File: config.mk
export PLATFORM = ihp-sg13g2
export DESIGN_NAME = nibble_serializer
export DESIGN_NICKNAME = d
export VERILOG_FILES = /design/src/rtl/nibble_serializer_pkg.sv /design/src/rtl/nibble_serializer_sync_fifo.sv /design/src/rtl/nibble_serializer.sv
export SDC_FILE = /design/constraint.sdc
export NUM_CORES = 1
export LEC_CHECK = 0
export BUFFER_PORTS_ARGS = -buffer_cell sg13g2_buf_2
export CORE_UTILIZATION = 60
export CTS_CLUSTER_SIZE = 7
export DETAILED_ROUTE_END_ITERATION = 10
export GPL_ROUTABILITY_DRIVEN = 0
export PLACE_DENSITY = 0.86
export SYNTH_ARGS = -nofsm -noshare
export SYNTH_HDL_FRONTEND = slang
export SYNTH_SLANG_ARGS = --single-unit
File: constraint.sdc
create_clock -name clk -period 1.7 [get_ports clk]
set_input_delay 0.085 -clock clk [delete_from_list [all_inputs] [get_ports clk]]
set_output_delay 0.085 -clock clk [all_outputs]
set_load 0.01 [all_outputs]
File: src/rtl/nibble_serializer_pkg.sv
// nibble_serializer_pkg: frame constants shared by the serializer and the downstream detector.
package nibble_serializer_pkg;
    localparam int FRAME_W = 4;
    localparam logic [FRAME_W-1:0] PATTERN = 4'b0110;
    localparam logic [FRAME_W-1:0] FILL_FRAME = 4'b1111;
    localparam bit FILL_OK = (FILL_FRAME != PATTERN);
endpackage

File: src/rtl/nibble_serializer_sync_fifo.sv
// sync_fifo: small frame FIFO with a registered ready that depends only on occupancy.
module sync_fifo
    import nibble_serializer_pkg::*;
#(
    parameter int WIDTH = FRAME_W,
    parameter int DEPTH = 2
) (
    input  logic             clk,
    input  logic             rst,
    input  logic [WIDTH-1:0] wr_data_i,
    input  logic             wr_valid_i,
    output logic             wr_ready_o,
    input  logic             rd_en_i,
    output logic [WIDTH-1:0] rd_data_o,
    output logic             empty_o
);
    localparam int AW = $clog2(DEPTH);
    localparam int CW = $clog2(DEPTH + 1);

    logic [WIDTH-1:0] mem_q [DEPTH];
    logic [AW-1:0]    wr_ptr_q, rd_ptr_q;
    logic [CW-1:0]    count_q, count_d;
    logic             ready_q;
    logic             push, pop;

    assign push = wr_valid_i && ready_q;
    assign pop  = rd_en_i && (count_q != '0);

    always_comb begin
        count_d = (push && !pop) ? count_q + CW'(1) :
                  (pop && !push) ? count_q - CW'(1) : count_q;
    end

    // ready follows next-state occupancy, so a full FIFO only reopens the cycle after a pop
    always_ff @(posedge clk) begin
        if (rst) begin
            wr_ptr_q <= '0;
            rd_ptr_q <= '0;
            count_q  <= '0;
            ready_q  <= 1'b1;
        end else begin
            if (push) wr_ptr_q <= wr_ptr_q + AW'(1);
            if (pop) rd_ptr_q <= rd_ptr_q + AW'(1);
            count_q <= count_d;
            ready_q <= count_d < CW'(DEPTH);
        end
    end

    always_ff @(posedge clk) begin
        if (push) mem_q[wr_ptr_q] <= wr_data_i;
    end

    assign rd_data_o  = mem_q[rd_ptr_q];
    assign empty_o    = (count_q == '0);
    assign wr_ready_o = ready_q;
endmodule

File: src/rtl/nibble_serializer.sv
// nibble_serializer: gap-free MSB-first frame serializer; empty slots carry FILL to keep detector alignment.
module nibble_serializer
    import nibble_serializer_pkg::*;
#(
    parameter int               WIDTH  = FRAME_W,
    parameter int               DEPTH  = 2,
    parameter logic [WIDTH-1:0] FILL   = FILL_FRAME,
    parameter int               UCNT_W = 8
) (
    input  logic              clk,
    input  logic              rst,
    input  logic [WIDTH-1:0]  in_data,
    input  logic              in_valid,
    output logic              in_ready,
    output logic              out_bit,
    output logic              frame_start,
    output logic              fill_active,
    output logic              underrun,
    output logic [UCNT_W-1:0] underrun_cnt
);
    localparam int BW = $clog2(WIDTH);

    if (!FILL_OK || WIDTH != FRAME_W || FILL == PATTERN || DEPTH < 2 || (DEPTH & (DEPTH - 1)) != 0) begin : g_bad_cfg
        $error("nibble_serializer: invalid WIDTH/DEPTH/FILL configuration");
    end

    logic [WIDTH-1:0]  shreg_q;
    logic [BW-1:0]     bit_cnt_q;
    logic              fill_q, underrun_q;
    logic [UCNT_W-1:0] ucnt_q;
    logic [WIDTH-1:0]  head;
    logic              empty, boundary;

    assign boundary = (bit_cnt_q == BW'(WIDTH - 1));

    sync_fifo #(.WIDTH(WIDTH), .DEPTH(DEPTH)) u_fifo (
        .clk        (clk),
        .rst        (rst),
        .wr_data_i  (in_data),
        .wr_valid_i (in_valid),
        .wr_ready_o (in_ready),
        .rd_en_i    (boundary),
        .rd_data_o  (head),
        .empty_o    (empty)
    );

    always_ff @(posedge clk) begin
        if (rst) begin
            shreg_q    <= FILL;
            bit_cnt_q  <= '0;
            fill_q     <= 1'b1;
            underrun_q <= 1'b0;
            ucnt_q     <= '0;
        end else if (!boundary) begin
            shreg_q    <= {shreg_q[WIDTH-2:0], 1'b0};
            bit_cnt_q  <= bit_cnt_q + BW'(1);
            underrun_q <= 1'b0;
        end else begin
            bit_cnt_q  <= '0;
            shreg_q    <= empty ? FILL : head;
            fill_q     <= empty;
            underrun_q <= empty;
            if (empty && !(&ucnt_q)) ucnt_q <= ucnt_q + UCNT_W'(1);
        end
    end

    assign out_bit      = shreg_q[WIDTH-1];
    assign frame_start  = (bit_cnt_q == '0);
    assign fill_active  = fill_q;
    assign underrun     = underrun_q;
    assign underrun_cnt = ucnt_q;
endmodule

=== Word-level counts from Yosys, hierarchy flattened ===
Memory sizes are Yosys's and may differ from the RTL's. A register that Yosys moved wholly into a read port is not among the register bits.
Cells that the tools add are included.

* Register bits: 21
* Memory bits (writable): 8
* Word-level logic and storage cells: 42
* Memories kept: 1

{| class="wikitable"
|+ Memory list
! memory !! depth !! width !! rd ports !! clocked after memory_dff !! wr ports !! RTL line !! RTL
|-
| u_fifo.mem_q || 2 || 4 || 1 || 1 || 1 || nibble_serializer_sync_fifo.sv:20 || <nowiki>logic [WIDTH-1:0] mem_q [DEPTH];</nowiki>
|}

* $add $sub $neg: 6
* Magnitude comparators: 1
* Equal/unequal tests: 1
* Mux-type cells: 8
* Bitwise logic cells: 1
* Reductions and logical operators: 15

{| class="wikitable"
|+ Operator list
! operator !! number
|-
| adder 8 x 1 -> 8 bit (second input constant) || 1
|-
| 2-to-1 mux 4 bit || 2
|-
| AND reduction 8 bit || 1
|-
| logical AND 1 bit || 5
|-
| adder 2 x 1 -> 2 bit (second input constant) || 2
|-
| logical NOT 2 bit || 2
|-
| 2-to-1 mux 1 bit || 4
|-
| 2-to-1 mux 2 bit || 2
|-
| OR reduction 2 bit || 2
|-
| logical NOT 1 bit || 3
|-
| adder 1 bit (second input constant) || 2
|-
| equality test 2 bit (second input constant) || 1
|-
| less-than comparator 2 bit (second input constant) || 1
|-
| AND reduction 2 bit || 1
|-
| nonzero test 2 bit || 1
|-
| subtractor 2 x 1 -> 2 bit (second input constant) || 1
|-
| NOT 1 bit || 1
|}

=== Longest topological paths before layout ===
Gate-level depths: netlist of the first run.

* Word-level depth: 6
* Depth in mapped cells: 5
* Gate-level depth less buffers: 4

=== By module ===
A second synthesis of the first run with hierarchy kept.

* Cells, all modules: 128
* Area total of the unflattened synthesis: 2476.7 um^2

{| class="wikitable"
|+ By module, submodules not included
! module !! times used !! cells each !! area each (um^2) !! seq. area each (um^2)
|-
| nibble_serializer || 1 || 78 || 1331.8 || 783.8
|-
| sync_fifo || 1 || 50 || 1144.9 || 685.8
|}

=== Least setup slack after synthesis of the first run ===
Ideal clock, no wire load.

* Path kind: reg2reg
* Start: register ucnt_q[2], in the netlist underrun_cnt[2]
* End: register ucnt_q[5], in the netlist underrun_cnt[5]
* Library setup time: 0.118 ns
* Data arrival time: 0.849 ns
* Data required time: 1.582 ns
* Slack: 0.733 ns
* Stages on the path, launching flop included: 5
* Buffers on the path: 0
* Period minus slack after synthesis: 0.967 ns
* Path through: dfrbpq_1 > nand4_1 > nor4_2 > nand3_1 > mux2_1

* Cells in the longest elaborated chain, start to end: 4
* Elaborated cells on any way between the ends: 5
* Those cells by class: add/sub (1); reduce/logical (4)

{| class="wikitable"
|+ RTL lines
! what !! RTL line !! RTL
|-
| start: declaration || nibble_serializer.sv:30 || <nowiki>logic [UCNT_W-1:0] ucnt_q;</nowiki>
|-
| start signal: assignment || nibble_serializer.sv:63 || <nowiki>if (empty && !(&ucnt_q)) ucnt_q <= ucnt_q + UCNT_W'(1);</nowiki>
|-
| branches (longest 4 deep; another with adder 8 x 1 -> 8 bit) || -- ||
|}

Several ways; the timed one is not identified.
A chain may end at the register's enable or synchronous reset.

=== Final worst setup path of the first run ===
* Start: register ucnt_q[1], in the netlist underrun_cnt[1]
* End: register ucnt_q[5], in the netlist underrun_cnt[5]

The elaborated chain is that of the path after synthesis.

==> results of run 1 <==
cell type report:
| cell class | count | area [um2] |
|---|---|---|
| Clock buffer | 9 | 81.65 |
| Clock inverter | 2 | 10.89 |
| Fill cell | 165 | 887.2 |
| Inverter | 6 | 32.66 |
| Multi-Input combinational cell | 83 | 892.7 |
| Sequential cell | 30 | 1470 |
| Tie cell | 30 | 217.7 |
| Timing Repair Buffer | 23 | 210.5 |
power groups by stage:
stage                     sequential [mW]  clock [mW]  combinational (mW)
after floorplan                      1.07           0              0.0928
after global placement               1.07           0               0.118
after detailed placement             1.08           0               0.121
after CTS                            1.06       0.269               0.123
after global routing                 1.07       0.296               0.139
final                                1.06       0.260               0.124
cell usage after synthesis (all sizes together):
cell / instances
buf: 3
o21ai: 6
tiehi: 1
mux2: 11
and3: 3
xnor2: 3
nand4: 4
or2: 2
nand2: 4
and4: 3
nor2: 16
nand2b: 3
nor4: 1
and2: 5
nand3: 2
or3: 1
a22oi: 3
inv: 6
nor3: 7
nor2b: 4
a21oi: 5
dfrbpq: 30
kinds of logic after synthesis:
family,count (synthesis)
AO/OA/AOI/OAI,14
XOR/XNOR,3
buffers and inverters,9
multiplexers,11
AND/OR/NAND/NOR,55
flip-flops,30
other,1
routing by layer:
layer / global-route usage / vias up / wire length [um]
Metal5: 0 / - / 0
Metal4: 0 / 0 / 128
Metal3: 0.09280 / 24 / 1543
Metal2: 0.1758 / 440 / 2165
Metal1: - / 536 / -
final timing paths:
| check | to | slack (ps) | start |
|---|---|---|---|
| hold / removal | u_fifo.mem_q[1][0]$_DFFE_PP_ | 50 | in_data[0] |
| setup / recovery | underrun_cnt[5]$_SDFFE_PP0P_ | 620 | underrun_cnt[1]$_SDFFE_PP0P_ |
| hold reg to reg | bit_cnt_q[0]$_SDFF_PP0_ | 290 | bit_cnt_q[0]$_SDFF_PP0_ |
| setup reg to reg | underrun_cnt[5]$_SDFFE_PP0P_ | 620 | underrun_cnt[1]$_SDFFE_PP0P_ |
state kept, by name (all words and copies together) (netlist names), 2 cells and up, named ones only:
register / count
u_fifo.mem_q: 8
bit_cnt_q: 2
underrun_cnt: 8
shreg_q: 4
u_fifo.count_q: 2
critical path: stages, from the launching register on:
cell	delay [ps]
dfrbpq_1	250
nand4_1	180
nor4_2	210
nand3_1	170
mux2_1	160
timing repair:
item	4_1_cts	5_1_grt
setup buffers	0	0
hold buffers	1	0
hold endpoints to repair	1	0
==> flow_summary.toml, run 1 <==
[timing]
final_hold_viol_count = 0
worst_pin_slew_ps = 228.5
fmax_mhz = 923.4
maxSlewHeadroom = 0.9089
timing.hold.ws_ps = 54.58
fin_crit_sh = 0.6370
setup_viol = 0
finClkSkew_ps = 9.250
finalMaxSlewViolations = 0
grt_setup_unrepaired = "false"
layout_setup_ws_ps = 617.1
setup_tns_ps = 0
drv_fanout = 0
fin_crit_ps = 1083

[logic_synthesis]
synth_warnings = 1
synth_area_leaders = "dfrbpq_1 (61%), mux2_1 (8.2%), nor2_1 (4.8%), nor3_1 (2.6%), o21ai_1 (2.2%)"
syn_avg_cell_area_um2 = 19.72
yosys.area.top_type = "dfrbpq_1"
synth_mux_area_frac = 0.08228
synth_cell_types = 23
synth-simple-area-share = 0.2132
ys_seq_area_frac = 0.6059
synth_comb_area_leader = "simple AND/OR/NAND/NOR gates"
syn_inst = 123
synth_compound_area_frac = 0.05456
synthXorXnorAreaFrac = 0.01795
synth_top_area_frac = 0.6059
netlist_area_mm2 = 0.002426
ys_ff_latch = 30

[place]
dp_slack_ps = 635.7
hpwl_um = 3011
port_buffers = 19
placed_cell_area_mm2 = 0.002807
numPlacedInstances = 171

[cts]
clockBufferDepth = 2
cts_htree_levels = 3
worstSkewPairLatency_ps = 230
cts_buffers = 9
path_clk_slew_ps = 60
cts_root_buf = "buf_2"
clock_sinks = 30
cts_tree = "built"
cts-resized-gates = 0

[power]
switching_power_mw = 0.2384
powerDensity_mw_per_mm2 = 496.3
totalPowerFinal_mw = 1.447
vdd_ir_drop_max_uv = 2854
combinationalPowerShare = 0.086
clockPowerShare = 0.180
leakage_nw = 70.25
seqPwrFrac = 0.735
p_int_mw = 1.209
p_sw_frac = 0.1647

[grt]
grt_antenna_before_repair = 0
grt_pass1_wl_um = 6480
grt_usage = 0.06447
grt_pass1_vias = 1038
overflow = 0
grt_max_degree = 9

[critical_path]
crit_fanout = 5
reg2regPathDepth = 4
cp.required_ps = 1810
start_kind = "flip-flop"
worst_setup_path_end_kind = "flip-flop"
cp.arrival_ps = 1200
path_class = "reg -> reg"

[detailed_routing]
via_count = 1000
drc_errors = 0
totalWireLength_um = 3837
drt_iter0_drc = 109
antenna_left = 0
via_per_inst = 5.464
avgRoutedWirePerCell_um = 20.97
first_pass_iters = 4

[layout]
instances_no_fill = 183
area_growth_pct = 20.19
design_area_mm2 = 0.002916
fin_util = 0.7667
num_antenna_cells = 0
mostFrequentLayoutCells = "dfrbpq_1 (30), tiehi (30), buf_2 (28)"
nets = 190
drive_gt1_frac = 0.1694

[status]
outcome = "finished clean"

[floorplanning]
start_util = 0.6379
die_h_um = 98.59
ios = 20
dieArea_mm2 = 0.009719
die_x_um = 98.59
rows = 16
core_mm2 = 0.003803
tap_cells = 0

[hold_path]
hp-class = "in -> reg"
worstHoldPathCells = 2

[job]
maxCapViolations = 0
No activity file was read; power rests on OpenSTA's default activity.
==> run 2: changes to the inputs <==
--- a/config.mk
+++ b/config.mk
@@ -6,11 +6,11 @@
 export NUM_CORES = 1
 export LEC_CHECK = 0
 export BUFFER_PORTS_ARGS = -buffer_cell sg13g2_buf_2
-export CORE_UTILIZATION = 60
+export CORE_UTILIZATION = 50
 export CTS_CLUSTER_SIZE = 7
 export DETAILED_ROUTE_END_ITERATION = 10
 export GPL_ROUTABILITY_DRIVEN = 0
-export PLACE_DENSITY = 0.86
+export PLACE_DENSITY = 0.76
 export SYNTH_ARGS = -nofsm -noshare
 export SYNTH_HDL_FRONTEND = slang
 export SYNTH_SLANG_ARGS = --single-unit
==> constraint.sdc (replaced) <==
create_clock -name clk -period 0.97 [get_ports clk]
set_input_delay 0.0485 -clock clk [delete_from_list [all_inputs] [get_ports clk]]
set_output_delay 0.0485 -clock clk [all_outputs]
set_load 0.01 [all_outputs]
==> flow_summary.toml, run 2 (same netlist as run 1, synthesis figures left out) <==
[status]
outcome = "finished with violations"
failed_checks = "negative setup slack"

[detailed_routing]
antenna_left = 0
via_count = 1044
totalWireLength_um = 4094
avgRoutedWirePerCell_um = 20.27
drc_errors = 0
drt_iter0_drc = 61
via_per_inst = 5.168
first_pass_iters = 4

[floorplanning]
die_h_um = 104.7
dieArea_mm2 = 0.01095
rows = 18
core_mm2 = 0.004703
tap_cells = 0
ios = 20
die_x_um = 104.7
start_util = 0.5158

[cts]
cts_htree_levels = 3
cts_root_buf = "buf_2"
worstSkewPairLatency_ps = 230
path_clk_slew_ps = 50
cts_tree = "built"
clock_sinks = 30
clockBufferDepth = 2
cts_buffers = 9

[critical_path]
cp.required_ps = 1080
critPathLaunch = "underrun_cnt[2]$_SDFFE_PP0P_"
crit_end = "underrun_cnt[5]$_SDFFE_PP0P_"
r2r-end = "underrun_cnt[5]$_SDFFE_PP0P_"
worst_setup_path_end_kind = "flip-flop"
cp.arrival_ps = 1080
path_cells = "nand4_1 -> nor4_2 -> nand3_1 -> mux2_1"
cpPeakStageDelay_ps = 200
crit_buf_inv = 0
path_class = "reg -> reg"
cpLargestDelayFamily = "simple AND/OR/NAND/NOR gates"
start_kind = "flip-flop"
reg2regPathDepth = 4
r2r-start = "underrun_cnt[2]$_SDFFE_PP0P_"
worst-path-stages = 4
critPathSlowestCell = "dfrbpq_2"
crit_fanout = 4
reg2reg_slack_ps = -0.5

[job]
maxCapViolations = 0

[timing]
setup_viol = 1
fmax_mhz = 1030
fin_crit_ps = 970.5
worst_pin_slew_ps = 257.2
fin_crit_sh = 1.001
finalMaxSlewViolations = 0
drv_fanout = 0
maxSlewHeadroom = 0.8974
grt_setup_unrepaired = "true"
layout_setup_ws_ps = -0.5365
setup_tns_ps = -0.5365
final_hold_viol_count = 0
finClkSkew_ps = 6.896

[power]
clockPowerShare = 0.178
vdd_ir_drop_max_uv = 4702
leakage_nw = 114.4
switching_power_mw = 0.4283
p_sw_frac = 0.1669
combinationalPowerShare = 0.096
totalPowerFinal_mw = 2.565
p_int_mw = 2.137
powerDensity_mw_per_mm2 = 822.1
seqPwrFrac = 0.725

[grt]
grt_pass1_wl_um = 6739
grt_pass1_vias = 1054
grt_usage = 0.05917
grt_max_degree = 9
grt_use_metal4 = 0
grt_use_metal3 = 0.07984
overflow = 0
top_usage_layer = "Metal2"
grt_antenna_before_repair = 0
use_metal2 = 0.1688

[place]
placed_cell_area_mm2 = 0.002903
port_buffers = 19
hpwl_um = 3222
dp_slack_ps = -13.58

[layout]
area_growth_pct = 28.65
mostFrequentLayoutCells = "tiehi (30), buf_2 (30), dfrbpq_1 (28)"
nets = 209
num_antenna_cells = 0
nFillCells = 231
drive_gt1_frac = 0.2079
design_area_mm2 = 0.003121

[hold_path]
worstHoldPathCells = 4
hp-class = "in -> reg"
## run 2: worst min path at each step
stage                                         endpoint        from
after floorplan           u_fifo.mem_q[0][0]$_DFFE_PP_  in_data[0]
after global placement    u_fifo.wr_ptr_q$_SDFFE_PP0P_         rst
after detailed placement       bit_cnt_q[0]$_SDFF_PP0_         rst
after CTS                 u_fifo.mem_q[1][2]$_DFFE_PP_  in_data[2]
after global routing      u_fifo.wr_ptr_q$_SDFFE_PP0P_    in_valid
final                     u_fifo.wr_ptr_q$_SDFFE_PP0P_    in_valid
## run 2: tightest hold or removal path, stage by stage
cell and delay (ps):
buf_2 60, and2_1 110, xnor2_1 90, nor2_1 30
## run 2: area by class of cell
type / count / area [um2] / area share
Clock inverter: 2 / 10.89 / 0.003488
Tie cell: 30 / 217.7 / 0.06977
Timing Repair Buffer: 42 / 388.3 / 0.1244
Clock buffer: 9 / 81.65 / 0.02616
Multi-Input combinational cell: 83 / 916.3 / 0.2936
Sequential cell: 30 / 1473 / 0.4721
Inverter: 6 / 32.66 / 0.01047
## run 2: power groups by stage
stage	clock network [mW]	logic, mW	registers (mW)
after CTS	0.471	0.232	1.86
final	0.457	0.247	1.86
after global routing	0.532	0.272	1.87
after floorplan	0	0.163	1.87
after detailed placement	0	0.229	1.88
after global placement	0	0.217	1.87
## run 2: routing by layer
metal / routed length [um] / part of all wire
Metal5: 0 / 0
Metal4: 74 / 0.018
Metal3: 1515 / 0.37
Metal2: 2504 / 0.61
## run 2: repair_timing
item	CTS	global route
endpoints found under the hold margin	3	8
gates resized for setup	2	8
setup buffers	2	0
hold buffers	1	4
pin swaps	4	4
endpoints found under the setup margin	4	12
## run 2: through the flow
step	util	std cells	hold slack, ps
2_1_floorplan	-	152	177.7
3_3_place_gp	0.6173	184	231.2
3_5_place_dp	0.6173	184	223.0
4_1_cts	0.6451	198	2.875
5_1_grt	0.6636	202	99.60
6_report	0.6636	202	130.6
==> run 3: changes to the inputs <==
--- a/config.mk
+++ b/config.mk
@@ -6,11 +6,12 @@
 export NUM_CORES = 1
 export LEC_CHECK = 0
 export BUFFER_PORTS_ARGS = -buffer_cell sg13g2_buf_2
-export CORE_UTILIZATION = 50
+export CORE_UTILIZATION = 52
+export CTS_BUF_LIST = sg13g2_buf_2
 export CTS_CLUSTER_SIZE = 7
 export DETAILED_ROUTE_END_ITERATION = 10
 export GPL_ROUTABILITY_DRIVEN = 0
-export PLACE_DENSITY = 0.76
+export PLACE_DENSITY = 0.79
 export SYNTH_ARGS = -nofsm -noshare
 export SYNTH_HDL_FRONTEND = slang
 export SYNTH_SLANG_ARGS = --single-unit
==> flow_summary.toml, run 3 (same netlist as run 1, synthesis figures left out) <==
[status]
outcome = "finished with violations"
failed_checks = "negative setup slack"

[cts]
path_clk_slew_ps = 60
cts_root_buf = "buf_2"
cts_buffers = 9
clockBufferDepth = 2
worstSkewPairLatency_ps = 230
clock_sinks = 30
cts_htree_levels = 3
cts_tree = "built"

[timing]
layout_setup_ws_ps = -74.00
finClkSkew_ps = 11.18
finalMaxSlewViolations = 0
maxSlewHeadroom = 0.9017
drv_fanout = 0
final_hold_viol_count = 0
grt_setup_unrepaired = "true"
worst_pin_slew_ps = 246.5
setup_viol = 5
fin_crit_sh = 1.076
fmax_mhz = 957.9
setup_tns_ps = -227.3
fin_crit_ps = 1044

[hold_path]
worstHoldPathCells = 4
hp-class = "in -> reg"

[layout]
area_growth_pct = 28.12
drive_gt1_frac = 0.1881
mostFrequentLayoutCells = "tiehi (30), buf_2 (30), dfrbpq_1 (28)"
num_antenna_cells = 0
nets = 209
nFillCells = 194
fin_util = 0.7146

[critical_path]
start_kind = "flip-flop"
cpLargestDelayFamily = "simple AND/OR/NAND/NOR gates"
r2r-start = "underrun_cnt[0]$_SDFFE_PP0P_"
crit_fanout = 4
crit_end = "underrun_cnt[5]$_SDFFE_PP0P_"
critPathLaunch = "underrun_cnt[0]$_SDFFE_PP0P_"
cp.arrival_ps = 1150
crit_buf_inv = 0
critPathSlowestCell = "nor4_2"
path_class = "reg -> reg"
cp.required_ps = 1080
path_cells = "nand4_1 -> nor4_2 -> nand3_1 -> mux2_1"
r2r-end = "underrun_cnt[5]$_SDFFE_PP0P_"
worst_setup_path_end_kind = "flip-flop"
worst-path-stages = 4
cpPeakStageDelay_ps = 220
reg2reg_slack_ps = -70
reg2regPathDepth = 4

[grt]
grt_usage = 0.05609
grt_max_degree = 9
grt_antenna_before_repair = 0
overflow = 0
grt_pass1_wl_um = 6278
grt_pass1_vias = 1077

[detailed_routing]
via_count = 1079
drc_errors = 0
totalWireLength_um = 4001
via_per_inst = 5.342
antenna_left = 0
avgRoutedWirePerCell_um = 19.81
first_pass_iters = 4
drt_iter0_drc = 94

[floorplanning]
die_h_um = 103.3
ios = 20
tap_cells = 0
dieArea_mm2 = 0.01067
die_x_um = 103.3
rows = 17
core_mm2 = 0.004349
start_util = 0.5578

[power]
p_sw_frac = 0.1656
p_int_mw = 2.135
combinationalPowerShare = 0.094
leakage_nw = 96.62
powerDensity_mw_per_mm2 = 823.3
seqPwrFrac = 0.727
vdd_ir_drop_max_uv = 9900
clockPowerShare = 0.179
switching_power_mw = 0.4237
totalPowerFinal_mw = 2.559

[place]
hpwl_um = 3023
port_buffers = 19

[job]
maxCapViolations = 0
==> run 3: repair_timing <==
item / CTS / global route
endpoints found under the setup margin: 0 / 8
gates resized for setup: 0 / 7
hold endpoints to repair: 1 / 8
setup buffers: 0 / 1
hold buffers: 1 / 4
==> run 3: cell type report <==
class	count	area [um2]	area share
inverter	6	32.66	0.01051
clock inverter	2	10.89	0.003503
multi-input combinational	83	903.6	0.2907
tie	30	217.7	0.07005
sequential	30	1473	0.4740
clock buffer	9	81.65	0.02627
timing repair buffer	42	388.3	0.1249
==> run 3: worst min-delay path by stage <==
stage	start	endpoint
after floorplan	in_data[0]	u_fifo.mem_q[0][0]$_DFFE_PP_
after global placement	in_data[2]	u_fifo.mem_q[0][2]$_DFFE_PP_
after detailed placement	rst	underrun_cnt[2]$_SDFFE_PP0P_
after CTS	in_data[1]	u_fifo.mem_q[1][1]$_DFFE_PP_
after global routing	in_valid	u_fifo.wr_ptr_q$_SDFFE_PP0P_
final	in_valid	u_fifo.count_q[0]$_SDFFE_PP0P_
==> run 3: power groups by stage <==
stage / Combinational (mW) / Clock (mW) / Sequential [mW]
after floorplan: 0.163 / 0 / 1.87
after global placement: 0.215 / 0 / 1.88
after detailed placement: 0.225 / 0 / 1.88
after CTS: 0.229 / 0.469 / 1.86
after global routing: 0.267 / 0.535 / 1.86
final: 0.241 / 0.458 / 1.86
==> run 3: worst register-to-register path: cells and delay by family, from the launching register on <==
kind	cells	stage delay, ps
AND/OR/NAND/NOR	3	560
flip-flops	1	200
multiplexers	1	160
==> run 3: stage by stage <==
step           cells  worst slack [ps]  hold slack, ps  instance area [um2]
2_1_floorplan    152             2.820           177.7                 2636
3_3_place_gp     185             59.69           245.9                 2908
3_5_place_dp     185             33.97           250.7                 2908
4_1_cts          197             5.291           5.673                 3017
5_1_grt          202            -107.5           111.7                 3108
6_report         202            -74.00           135.5                 3108
==> run 3: routing by layer <==
| metal | part of all wire | wire (um) | global-route usage | vias to the layer above |
|---|---|---|---|---|
| Metal3 | 0.41 | 1625 | 0.08421 | 30 |
| Metal2 | 0.55 | 2217 | 0.1486 | 471 |
| Metal4 | 0.037 | 150 | 0 | 2 |
| Metal5 | 0.0020 | 8 | 0 | - |
| Metal1 | - | - | - | 576 |
